`config.mk`:
```
export PLATFORM = asap7
export DESIGN_NAME = sub_top
export DESIGN_NICKNAME = d
export VERILOG_FILES = /design/src/rtl/sub_top.sv
export SDC_FILE = /design/constraint.sdc
export NUM_CORES = 1
export LEC_CHECK = 0
export BUFFER_PORTS_ARGS = -buffer_cell BUFx2_ASAP7_75t_R
export CAP_MARGIN = 0
export CORE_AREA = 0.5 0.5 4.6 4.8
export CORNER = TC
export DETAILED_ROUTE_END_ITERATION = 16
export DIE_AREA = 0 0 5.1 5.3
export PLACE_DENSITY = 0.72
export SLEW_MARGIN = 0
export SYNTH_ARGS = -nofsm -noshare
export SYNTH_HDL_FRONTEND = slang
export SYNTH_SLANG_ARGS = --single-unit
export TNS_END_PERCENT = 30
```
`constraint.sdc`:
```
# times in ps, capacitances in fF
create_clock -name clk -period 280 [get_ports clk]
set_clock_uncertainty 5 [all_clocks]
set_input_delay 14 -clock clk [delete_from_list [all_inputs] [get_ports clk]]
set_output_delay 14 -clock clk [all_outputs]
set_load 1 [all_outputs]
```
`src/rtl/sub_top.sv`:
```
// ============================================================================
// sub_top: registered WIDTH-bit two's-complement subtractor with signed overflow (rev 1.0)
// ============================================================================
`default_nettype none

module sub_fa (
  input  logic x,
  input  logic y,
  input  logic ci,
  output logic s,
  output logic co
);
  assign s  = x ^ y ^ ci;
  assign co = (x & y) | (ci & (x ^ y));
endmodule

module sub_top #(
  parameter int WIDTH = 6
) (
  input  logic             clk,
  input  logic             rst,
  input  logic [WIDTH-1:0] a,
  input  logic [WIDTH-1:0] b,
  output logic [WIDTH-1:0] out,
  output logic             overflow
);
  logic [WIDTH-1:0] w_b_n;
  logic [WIDTH-1:0] w_sum;
  logic [WIDTH:0]   w_carry;
  logic             w_ovf;

  // a - b = a + ~b + 1: seed the ripple chain with a carry-in of 1
  assign w_b_n      = ~b;
  assign w_carry[0] = 1'b1;

  generate
    for (genvar i = 0; i < WIDTH; i++) begin : g_ripple
      sub_fa u_fa (
        .x  (a[i]),
        .y  (w_b_n[i]),
        .ci (w_carry[i]),
        .s  (w_sum[i]),
        .co (w_carry[i+1])
      );
    end
  endgenerate

  // Signed overflow: carry into the sign bit disagrees with carry out of it
  assign w_ovf = w_carry[WIDTH-1] ^ w_carry[WIDTH];

  always_ff @(posedge clk) begin
    if (rst) begin
      out      <= '0;
      overflow <= 1'b0;
    end else begin
      out      <= w_sum;
      overflow <= w_ovf;
    end
  end
endmodule

`default_nettype wire

```
After elaboration in Yosys (flattened, before gate mapping)
Index checks and enable logic that the tools add are counted.

operators by class
  bitwise logic cells = 31

operators with widths
  kind               number
  1-bit bitwise XOR  12
  1-bit AND          11
  6-bit inverter     1
  1-bit bitwise OR   6
  1-bit inverter     1

word-level totals
  flip-flop bits (word level) = 7
  input port bits = 14
  output and inout port bits = 7
  logic and storage cells = 33

Depth between registers and ports, before layout
Gate-level depths: netlist of run 1.

  depth in word-level cells = 14
  mapped depth = 12
  gate-level depth less buffers = 12

Cells and area by module
Synthesis of run 1 repeated with hierarchy kept, for this count alone.

unflattened totals
  cells, all modules = 48
  area total of the unflattened synthesis = 5.657 sq um

by module, submodules not included
  module   instances  cells an instance  area an instance (sq um)  seq. area each (sq um)
  sub_top  1          30                 3.558                     2.041
  sub_fa   6          3                  0.350                     0.000

Least setup slack after synthesis of run 1
OpenSTA, ideal clock, no wires.

  path kind = input to register
  from = input port a[0]
  to = register out[5]
  setup time = 15.4 ps
  arrival = 267.8 ps
  required time = 259.6 ps
  slack = -8.1 ps
  cell stages on the path = 12
  cell sequence = INVx2 -> AND2x2 -> FAx1 -> INVx1 -> FAx1 -> INVx1 -> FAx1 -> INVx1 -> FAx1 -> XNOR2x1 -> XNOR2x1 -> AND2x4

between the ends
  longest elaborated chain between the ends = 11
  elaborated cells on any way between the ends = 12
  those cells by class = bitwise: 12

RTL lines
  element                                                line  RTL
  start, declared                                        22    input logic [WIDTH-1:0] a,
  1-bit AND / 1-bit bitwise XOR (equally long branches)  14    assign co = (x & y) | (ci & (x ^ y));
  1-bit bitwise OR (*)                                   14
  1-bit AND (*)                                          14
  1-bit bitwise OR (*)                                   14
  1-bit AND (*)                                          14
  1-bit bitwise OR (*)                                   14
  1-bit AND (*)                                          14
  1-bit bitwise OR (*)                                   14
  1-bit AND (*)                                          14
  1-bit bitwise OR (*)                                   14
  1-bit bitwise XOR (*)                                  13    assign s = x ^ y ^ ci;
  end signal, assigned                                   56    out <= w_sum;
  end, declared                                          24    output logic [WIDTH-1:0] out,

Mark *: on every way between the ends. The rest lies on a longest branch, timed or not.
A chain may end at the register's enable or synchronous reset.

Final worst setup path of run 1
Same ends and word-level chain as after synthesis.

==> impl_results.md, run 1 <==
- Sequential fraction of the synthesis area: 0.399
- Commonest non-fill, non-tap cell in the layout: BUFx2
- Post-CTS Hold Buffers: 0
- Number of synthesized register bits: 7
- Cell variety after synth: 10
- Htree depth: 1
- Setup crit end kind: flop
- Min-Delay Path Class: input pin to flop
- Fmax: 3.76 GHz
- Pins Over Slew Limit: 0
- Nets@finish: 89
- Net count after synthesis: 61
- Wirelength, routed: 73 um
- Final Critical Period: 266 ps
- Initial DRT Pass Iterations: 2
- WS Path Type: input pin to flop
- Avg WL per Cell: 0.730 um
- Crit path max fanout: 2
- Die ar.: 27.0 sq um
- CP Data Required Time: 300 ps
- Area grow syn2layout: 57.5%
- Peak VDD IR: 2.24 mV
- Drt drc: 0
- Max transition margin: 0.817
- Final Hold Fails: 0
- Fin crit share: 0.950
- Post-DRT Antenna Nets: 0
- TritonCTS Buffers: 3
- MaxCap Viol Count: 0
- Gr usage total: 0.0424
- Die W: 5.10 um
- Most frequent cells in the layout: 24 x BUFx2, 17 x INVx1, 7 x DFFHQNx1
- Crit path DAT: 286 ps
- 1st-iter DRT viols: 12
- Vias in the first global route: 375
- Initial core utilization: 0.312
- # setup viols final: 0
- Share of cells above drive strength 1: 0.529
- Vias: 349
- Mapped Cells: 43
- YS warnings: 1
- RSZ-0062 raised after global routing: false
- Core area: 16.4 sq um
- CTS sink cnt: 7
- Kind of start point of the critical path: input pin
- Largest net degree at the start of global routing: 8
- Synthesized area: 5.12 sq um
- Root buffer cell: BUFx2
- First-pass GRT wire length: 126 um
- Final Core Density: 0.492
- Fin Hold WS: 7.64 ps
- RePlAce Congestion: 0.472
- Clk pin slew, worst setup/hold paths: 14 ps
- PD cells: 10300 mW/mm^2
- TritonCTS clock tree: built
- CTS Buffer Depth: 2
- Die Ht: 5.30 um
- Antenna Cells: 0
- Routed vias/inst: 3.49
- Syn_area_per_cell: 0.119 sq um
- Lkg Pwr: 5.87 nW
- Remaining global-route overflow: 0
- Status: complete, no violations
- Row count: 15
- Worst Tran Pin Value: 58.5 ps
- Io pins: 21
- Port Buffers: 20
- DP HPWL: 61.5 um
==> cells in the mapped netlist <==
cell | instances | area share
AND2x4 | 1 | 0.028
FAx1 | 4 | 0.16
OA21x2 | 2 | 0.040
XNOR2x1 | 2 | 0.068
NOR2x1 | 1 | 0.017
INVx1 | 17 | 0.15
DFFHQNx1 | 7 | 0.40
AND3x1 | 2 | 0.034
INVx2 | 2 | 0.023
AND2x2 | 5 | 0.085
==> worst max-delay path: stages <==
cell,delay (ps)
BUFx2,15
INVx2,8
AND2x4,19
FAx1,19
INVx1,17
FAx1,22
INVx1,17
FAx1,22
INVx1,18
FAx1,37
XNOR2x1,32
XNOR2x1,25
AND2x4,20
==> final cells by class <==
class	instances	area, sq um
Clock buffer	4	0.292
Fill cell	94	8.34
Inverter	19	0.860
Multi-Input combinational cell	17	2.27
Sequential cell	7	2.04
Tap cell	30	0.875
Timing Repair Buffer	23	1.72
==> metal layers <==
metal | routed length [um] | global-route usage
M4 | 8 | 0.0212
M6 | 0 | 0
M7 | 0 | 0
M2 | 20 | 0.0610
M5 | 7 | 0.0483
M3 | 35 | 0.0796
==> path summary, 6_finish.rpt <==
check,startpoint,end,slack [ps],cells past startpoint
setup / recovery,a[0],out[5]$_SDFF_PP0_,14,13
hold / removal,b[2],out[2]$_SDFF_PP0_,8,3
==> kinds of logic after synthesis <==
| group | after synthesis | synth area share |
|---|---|---|
| xor gates and xnor gates | 2 | 0.0684 |
| buffers and inverters | 19 | 0.168 |
| adders and majority gates | 4 | 0.160 |
| DFF | 7 | 0.399 |
| and+or+nand+nor | 9 | 0.165 |
| AOI/OAI and AO/OA | 2 | 0.0399 |
==> stage by stage <==
step	cells	setup TNS [ps]	setup slack [ps]	total power, mW	area, sq um
after floorplan	43	-8.12	-8.12	0.0498	5.12
after global placement	95	-44.0	-33.2	0.0582	7.63
after detailed placement	95	-49.8	-36.2	0.0584	7.63
after CTS	99	0	5.64	0.0830	7.92
after global routing	100	0	2.09	0.0863	8.06
final	100	0	14.0	0.0831	8.06
==> what timing repair did <==
| action | in CTS | in global routing |
|---|---|---|
| setup buffers | 0 | 1 |
| resized for setup | 0 | 1 |
| endpoints found under the setup margin | 0 | 1 |
==> report_power, final <==
| part | switching, mW | leakage (nW) | internal (mW) |
|---|---|---|---|
| combinational | 0.00989 | 4.01 | 0.0137 |
| sequential | 0.000802 | 1.59 | 0.0340 |
| clock | 0.0103 | 0.273 | 0.0143 |
| total | 0.0210 | 5.87 | 0.0620 |
==> flip-flops by register name (all words and copies together) (netlist names) <==
register  count
out           6
overflow      1
Note: power is estimated with default switching activity, not from simulation.
==> run 2: changes to the inputs <==
--- a/config.mk
+++ b/config.mk
@@ -11,6 +11,8 @@
 export CORNER = TC
 export DETAILED_ROUTE_END_ITERATION = 16
 export DIE_AREA = 0 0 5.1 5.3
+export GPL_TIMING_DRIVEN = 0
+export MAX_ROUTING_LAYER = M5
 export PLACE_DENSITY = 0.72
 export SLEW_MARGIN = 0
 export SYNTH_ARGS = -nofsm -noshare
==> impl_results.md, run 2 (synthesis results as in run 1) <==
- Status: complete, no violations
- Avg WL per Cell: 0.602 um
- CTS sink cnt: 7
- Port Buffers: 20
- Kind of start point of the critical path: input pin
- Vias: 349
- TritonCTS Buffers: 3
- Die ar.: 27.0 sq um
- Post-CTS Hold Buffers: 0
- Largest registers: out: 6 flops, overflow: 1 flops
- Wire length on M4: 10 um
- Worst Tran Pin Value: 57.9 ps
- Max reg flops: 6
- Clk pin slew, worst setup/hold paths: 14 ps
- Biggest register: out
- Htree depth: 1
- Fin crit share: 0.952
- Commonest non-fill, non-tap cell in the layout: BUFx2
- 1st-iter DRT viols: 4
- Crit path max fanout: 2
- Fmax: 3.75 GHz
- Routed vias/inst: 3.56
- MaxCap Viol Count: 0
- Nets@finish: 87
- CP Data Required Time: 299 ps
- Io pins: 21
- Initial DRT Pass Iterations: 2
- Initial core utilization: 0.312
- Min-Delay Path Class: input pin to flop
- M2 wire length: 15 um
- Fin Hold WS: 7.27 ps
- Row count: 15
- Peak VDD IR: 2.39 mV
- Routed M3 length: 25 um
- Hold path depth: 3
- Post-DRT Antenna Nets: 0
- Core area: 16.4 sq um
- # setup viols final: 0
- Pins Over Slew Limit: 0
- Pre-CTS WS: -36.3 ps
- First-pass GRT wire length: 106 um
- Die Ht: 5.30 um
- DP HPWL: 57.5 um
- Fill count: 88
- Gr usage total: 0.0463
- Layout Cell Area excl Fill: 7.89 sq um
- Most frequent cells in the layout: 24 x BUFx2, 17 x INVx1, 7 x DFFHQNx1
- Root buffer cell: BUFx2
- PD cells: 10400 mW/mm^2
- Share of cells above drive strength 1: 0.515
- WS Path Type: input pin to flop
- Top Metal Used: M5
- Lkg Pwr: 5.67 nW
- Antenna Cells: 0
- Cells after DPL: 93
- Max transition margin: 0.819
- Placed cell areas: 7.45 sq um
- Final Non-Filler Cells: 98
- Crit path DAT: 286 ps
- Wirelength, routed: 59 um
- TritonCTS clock tree: built
- RePlAce Congestion: 0.493
- Die W: 5.10 um
- CTS Buffer Depth: 2
- Setup slack after layout: 13.4 ps
- Vias in the first global route: 364
- Largest net degree at the start of global routing: 8
- Final Hold Fails: 0
- RSZ-0062 raised after global routing: false
- Drt drc: 0
- Area grow syn2layout: 54.1%
- Setup crit end kind: flop
- Final Critical Period: 267 ps
- Remaining global-route overflow: 0
## run 2: changes by cell type in the layout (fill, tap and decap cells not counted), sizes merged
cell,previous run,this run
BUF,27,25
## run 2: worst paths after layout
kind	from	end
hold / removal	b[0]	out[0]$_SDFF_PP0_
setup / recovery	a[0]	out[5]$_SDFF_PP0_
## run 2: per-stage QoR
stage               power (mW)  setup TNS [ps]  utilization
finish                  0.0817               0        0.481
floorplan               0.0498           -8.12            -
global placement        0.0576           -47.1        0.454
detailed placement      0.0577           -51.2        0.454
global route            0.0844               0        0.481
CTS                     0.0814               0        0.472
## run 2: area by class of cell
class                   count  area, sq um  area share
flip-flops and latches      7         2.04       0.259
well taps                  30        0.875       0.111
repair buffers             21         1.55       0.196
multi-input cells          17         2.27       0.288
clock buffers               4        0.292      0.0370
inverters                  19        0.860       0.109
## run 2: timing repair
action                     in CTS  in global routing
setup endpoints to repair       0                  1
setup buffers                   0                  1
resized for setup               0                  1
## run 2: where the power goes
part | leakage (nW) | switching (mW) | internal (mW)
logic | 3.80 | 0.00959 | 0.0132
registers | 1.59 | 0.000781 | 0.0340
clock network | 0.273 | 0.00984 | 0.0143
total | 5.67 | 0.0202 | 0.0615
## run 2: critical path: stages
cell and delay, ps:
BUFx2 15, INVx2 8, AND2x4 19, FAx1 19, INVx1 17, FAx1 22
INVx1 17, FAx1 22, INVx1 18, FAx1 36, XNOR2x1 32, XNOR2x1 25
AND2x4 20
## run 2: metal layers
metal | track usage | vias up
M1 | - | 153
M2 | 0.0494 | 159
M3 | 0.0612 | 24
M4 | 0.0195 | 13
M5 | 0.0483 | 0
M6 | - | 0
M7 | - | -
==> run 3: changes to the inputs <==
--- a/config.mk
+++ b/config.mk
@@ -13,7 +13,7 @@
 export DIE_AREA = 0 0 5.1 5.3
 export GPL_TIMING_DRIVEN = 0
 export MAX_ROUTING_LAYER = M5
-export PLACE_DENSITY = 0.72
+export PLACE_DENSITY_LB_ADDON = 0.1
 export SLEW_MARGIN = 0
 export SYNTH_ARGS = -nofsm -noshare
 export SYNTH_HDL_FRONTEND = slang
==> impl_results.md, run 3 (synthesis results as in run 1) <==
- Status: complete, no violations
- CP Data Required Time: 299 ps
- Final Core Density: 0.477
- Multi-input gate area: 2.22 sq um
- Share of cells above drive strength 1: 0.515
- Max reg flops: 6
- Crit path DAT: 288 ps
- Cells after DPL: 93
- Reg power frac: 0.428
- Antenna Cells: 0
- WS Path Type: input pin to flop
- Gate power share: 0.277
- Post-DRT Antenna Nets: 0
- First-pass GRT wire length: 100 um
- Lkg Pwr: 5.58 nW
- MaxCap Viol Count: 0
- Pins Over Slew Limit: 0
- Row count: 15
- Slowest CP cell: FAx1
- CTS Buffer Depth: 2
- Largest registers: out: 6 flops, overflow: 1 flops
- Vias: 322
- Biggest register: out
- Worst Tran Pin Value: 57.1 ps
- Remaining global-route overflow: 0
- Fmax: 3.72 GHz
- Die ar.: 27.0 sq um
- # resized after CTS: 0
- Most frequent cells in the layout: 24 x BUFx2, 17 x INVx1, 7 x DFFHQNx1
- Peak VDD IR: 2.22 mV
- Reg area: 2.04 sq um
- Initial core utilization: 0.312
- Avg WL per Cell: 0.561 um
- Fill count: 93
- Nets@finish: 87
- Hold path depth: 3
- Most Frequent Cell on Critical Path: FAx1
- Clk pin slew, worst setup/hold paths: 14 ps
- Initial DRT Pass Iterations: 2
- Fin crit share: 0.960
- Hold path startpoint: b[0]
- Kind of start point of the critical path: input pin
- Slowest stage delay, CP: 36 ps
- Sw Share: 0.246
- Root buffer cell: BUFx2
- Final Hold Fails: 0
- Vias in the first global route: 338
- CTS sink cnt: 7
- Port Buffers: 20
- Io pins: 21
- RePlAce Congestion: 0.518
- Largest net degree at the start of global routing: 8
- TritonCTS clock tree: built
- Core area: 16.4 sq um
- Wirelength, routed: 55 um
- Die Ht: 5.30 um
- Drt drc: 0
- Worst hold endpoint: out[0]$_SDFF_PP0_
- Final Non-Filler Cells: 98
- Pint: 61.4 uW
- Htree depth: 1
- Gr usage total: 0.0413
- Crit path cell chain: BUFx2, INVx2, AND2x2, FAx1, INVx1, FAx1, INVx1, FAx1, INVx1, FAx1, XNOR2x1, XNOR2x1, AND2x4
- DP HPWL: 55.9 um
- # setup viols final: 0
- Pwr Total: 81.4 uW
- PD cells: 10400 mW/mm^2
- Final Critical Period: 269 ps
- Commonest non-fill, non-tap cell in the layout: BUFx2
- TritonCTS Buffers: 3
- Max transition margin: 0.822
- Clock Power Share: 0.295
- Area grow syn2layout: 53.0%
- Min-Delay Path Class: input pin to flop
- Crit path max fanout: 2
- Setup crit end kind: flop
- Switching pwr: 20.0 uW
- 1st-iter DRT viols: 17
- Die W: 5.10 um
- Routed vias/inst: 3.29
[run 3: changes by cell type in the layout (fill, tap and decap cells not counted)]
cell and change:
AND2x2 +1, AND2x4 -1
[run 3: power by group through the flow]
stage	Clock, mW	Sequential, mW	Combinational, mW
detailed placement	0	0.0356	0.0222
global route	0.0254	0.0349	0.0239
finish	0.0240	0.0348	0.0225
floorplan	0	0.0356	0.0142
global placement	0	0.0356	0.0221
CTS	0.0244	0.0348	0.0222
[run 3: metrics by stage]
stage / hold WS [ps] / setup WS (ps) / setup TNS (ps) / instance area, sq um
after detailed placement: 46.1 / -37.0 / -52.0 / 7.45
after CTS: 5.85 / 2.53 / 0 / 7.74
after global placement: 46.3 / -36.2 / -50.4 / 7.45
after global routing: 5.76 / -0.444 / -0.444 / 7.83
after floorplan: 27.1 / -8.12 / -8.12 / 5.12
final: 6.41 / 11.1 / 0 / 7.83
[run 3: worst max-delay path: cells and delay by family]
| kind | cells | cell delay (ps) |
|---|---|---|
| adders and majority gates | 4 | 101 |
| xor gates and xnor gates | 2 | 56 |
| buffers and inverters | 5 | 74 |
| and+or+nand+nor | 2 | 42 |
[run 3: per-layer routing]
metal	wire length, um	vias up	global-route usage
M1	-	152	-
M2	20	139	0.0525
M3	21	23	0.0551
M4	6	8	0.00531
M5	7	0	0.0449
M6	0	0	-
M7	0	-	-
[run 3: how the worst max path moves through the flow]
stage,start,end,slack (ps)
after floorplan,a[0],out[5]$_SDFF_PP0_,-8
after global routing,a[0],out[5]$_SDFF_PP0_,-0.4
after global placement,a[0],out[5]$_SDFF_PP0_,-36
after detailed placement,a[0],out[5]$_SDFF_PP0_,-37
after CTS,a[0],out[5]$_SDFF_PP0_,3
final,a[0],out[5]$_SDFF_PP0_,11
[run 3: what timing repair did]
action                                 CTS  global route
setup endpoints to repair                0             1
endpoints found under the hold margin    0             0
hold buffers                             0             0
setup buffers                            0             1
[run 3: final cells by class]
type / instances / share of cell area
Multi-Input combinational cell: 17 / 0.283
Sequential cell: 7 / 0.261
Timing Repair Buffer: 21 / 0.197
Inverter: 19 / 0.110
Tap cell: 30 / 0.112
Clock buffer: 4 / 0.0372
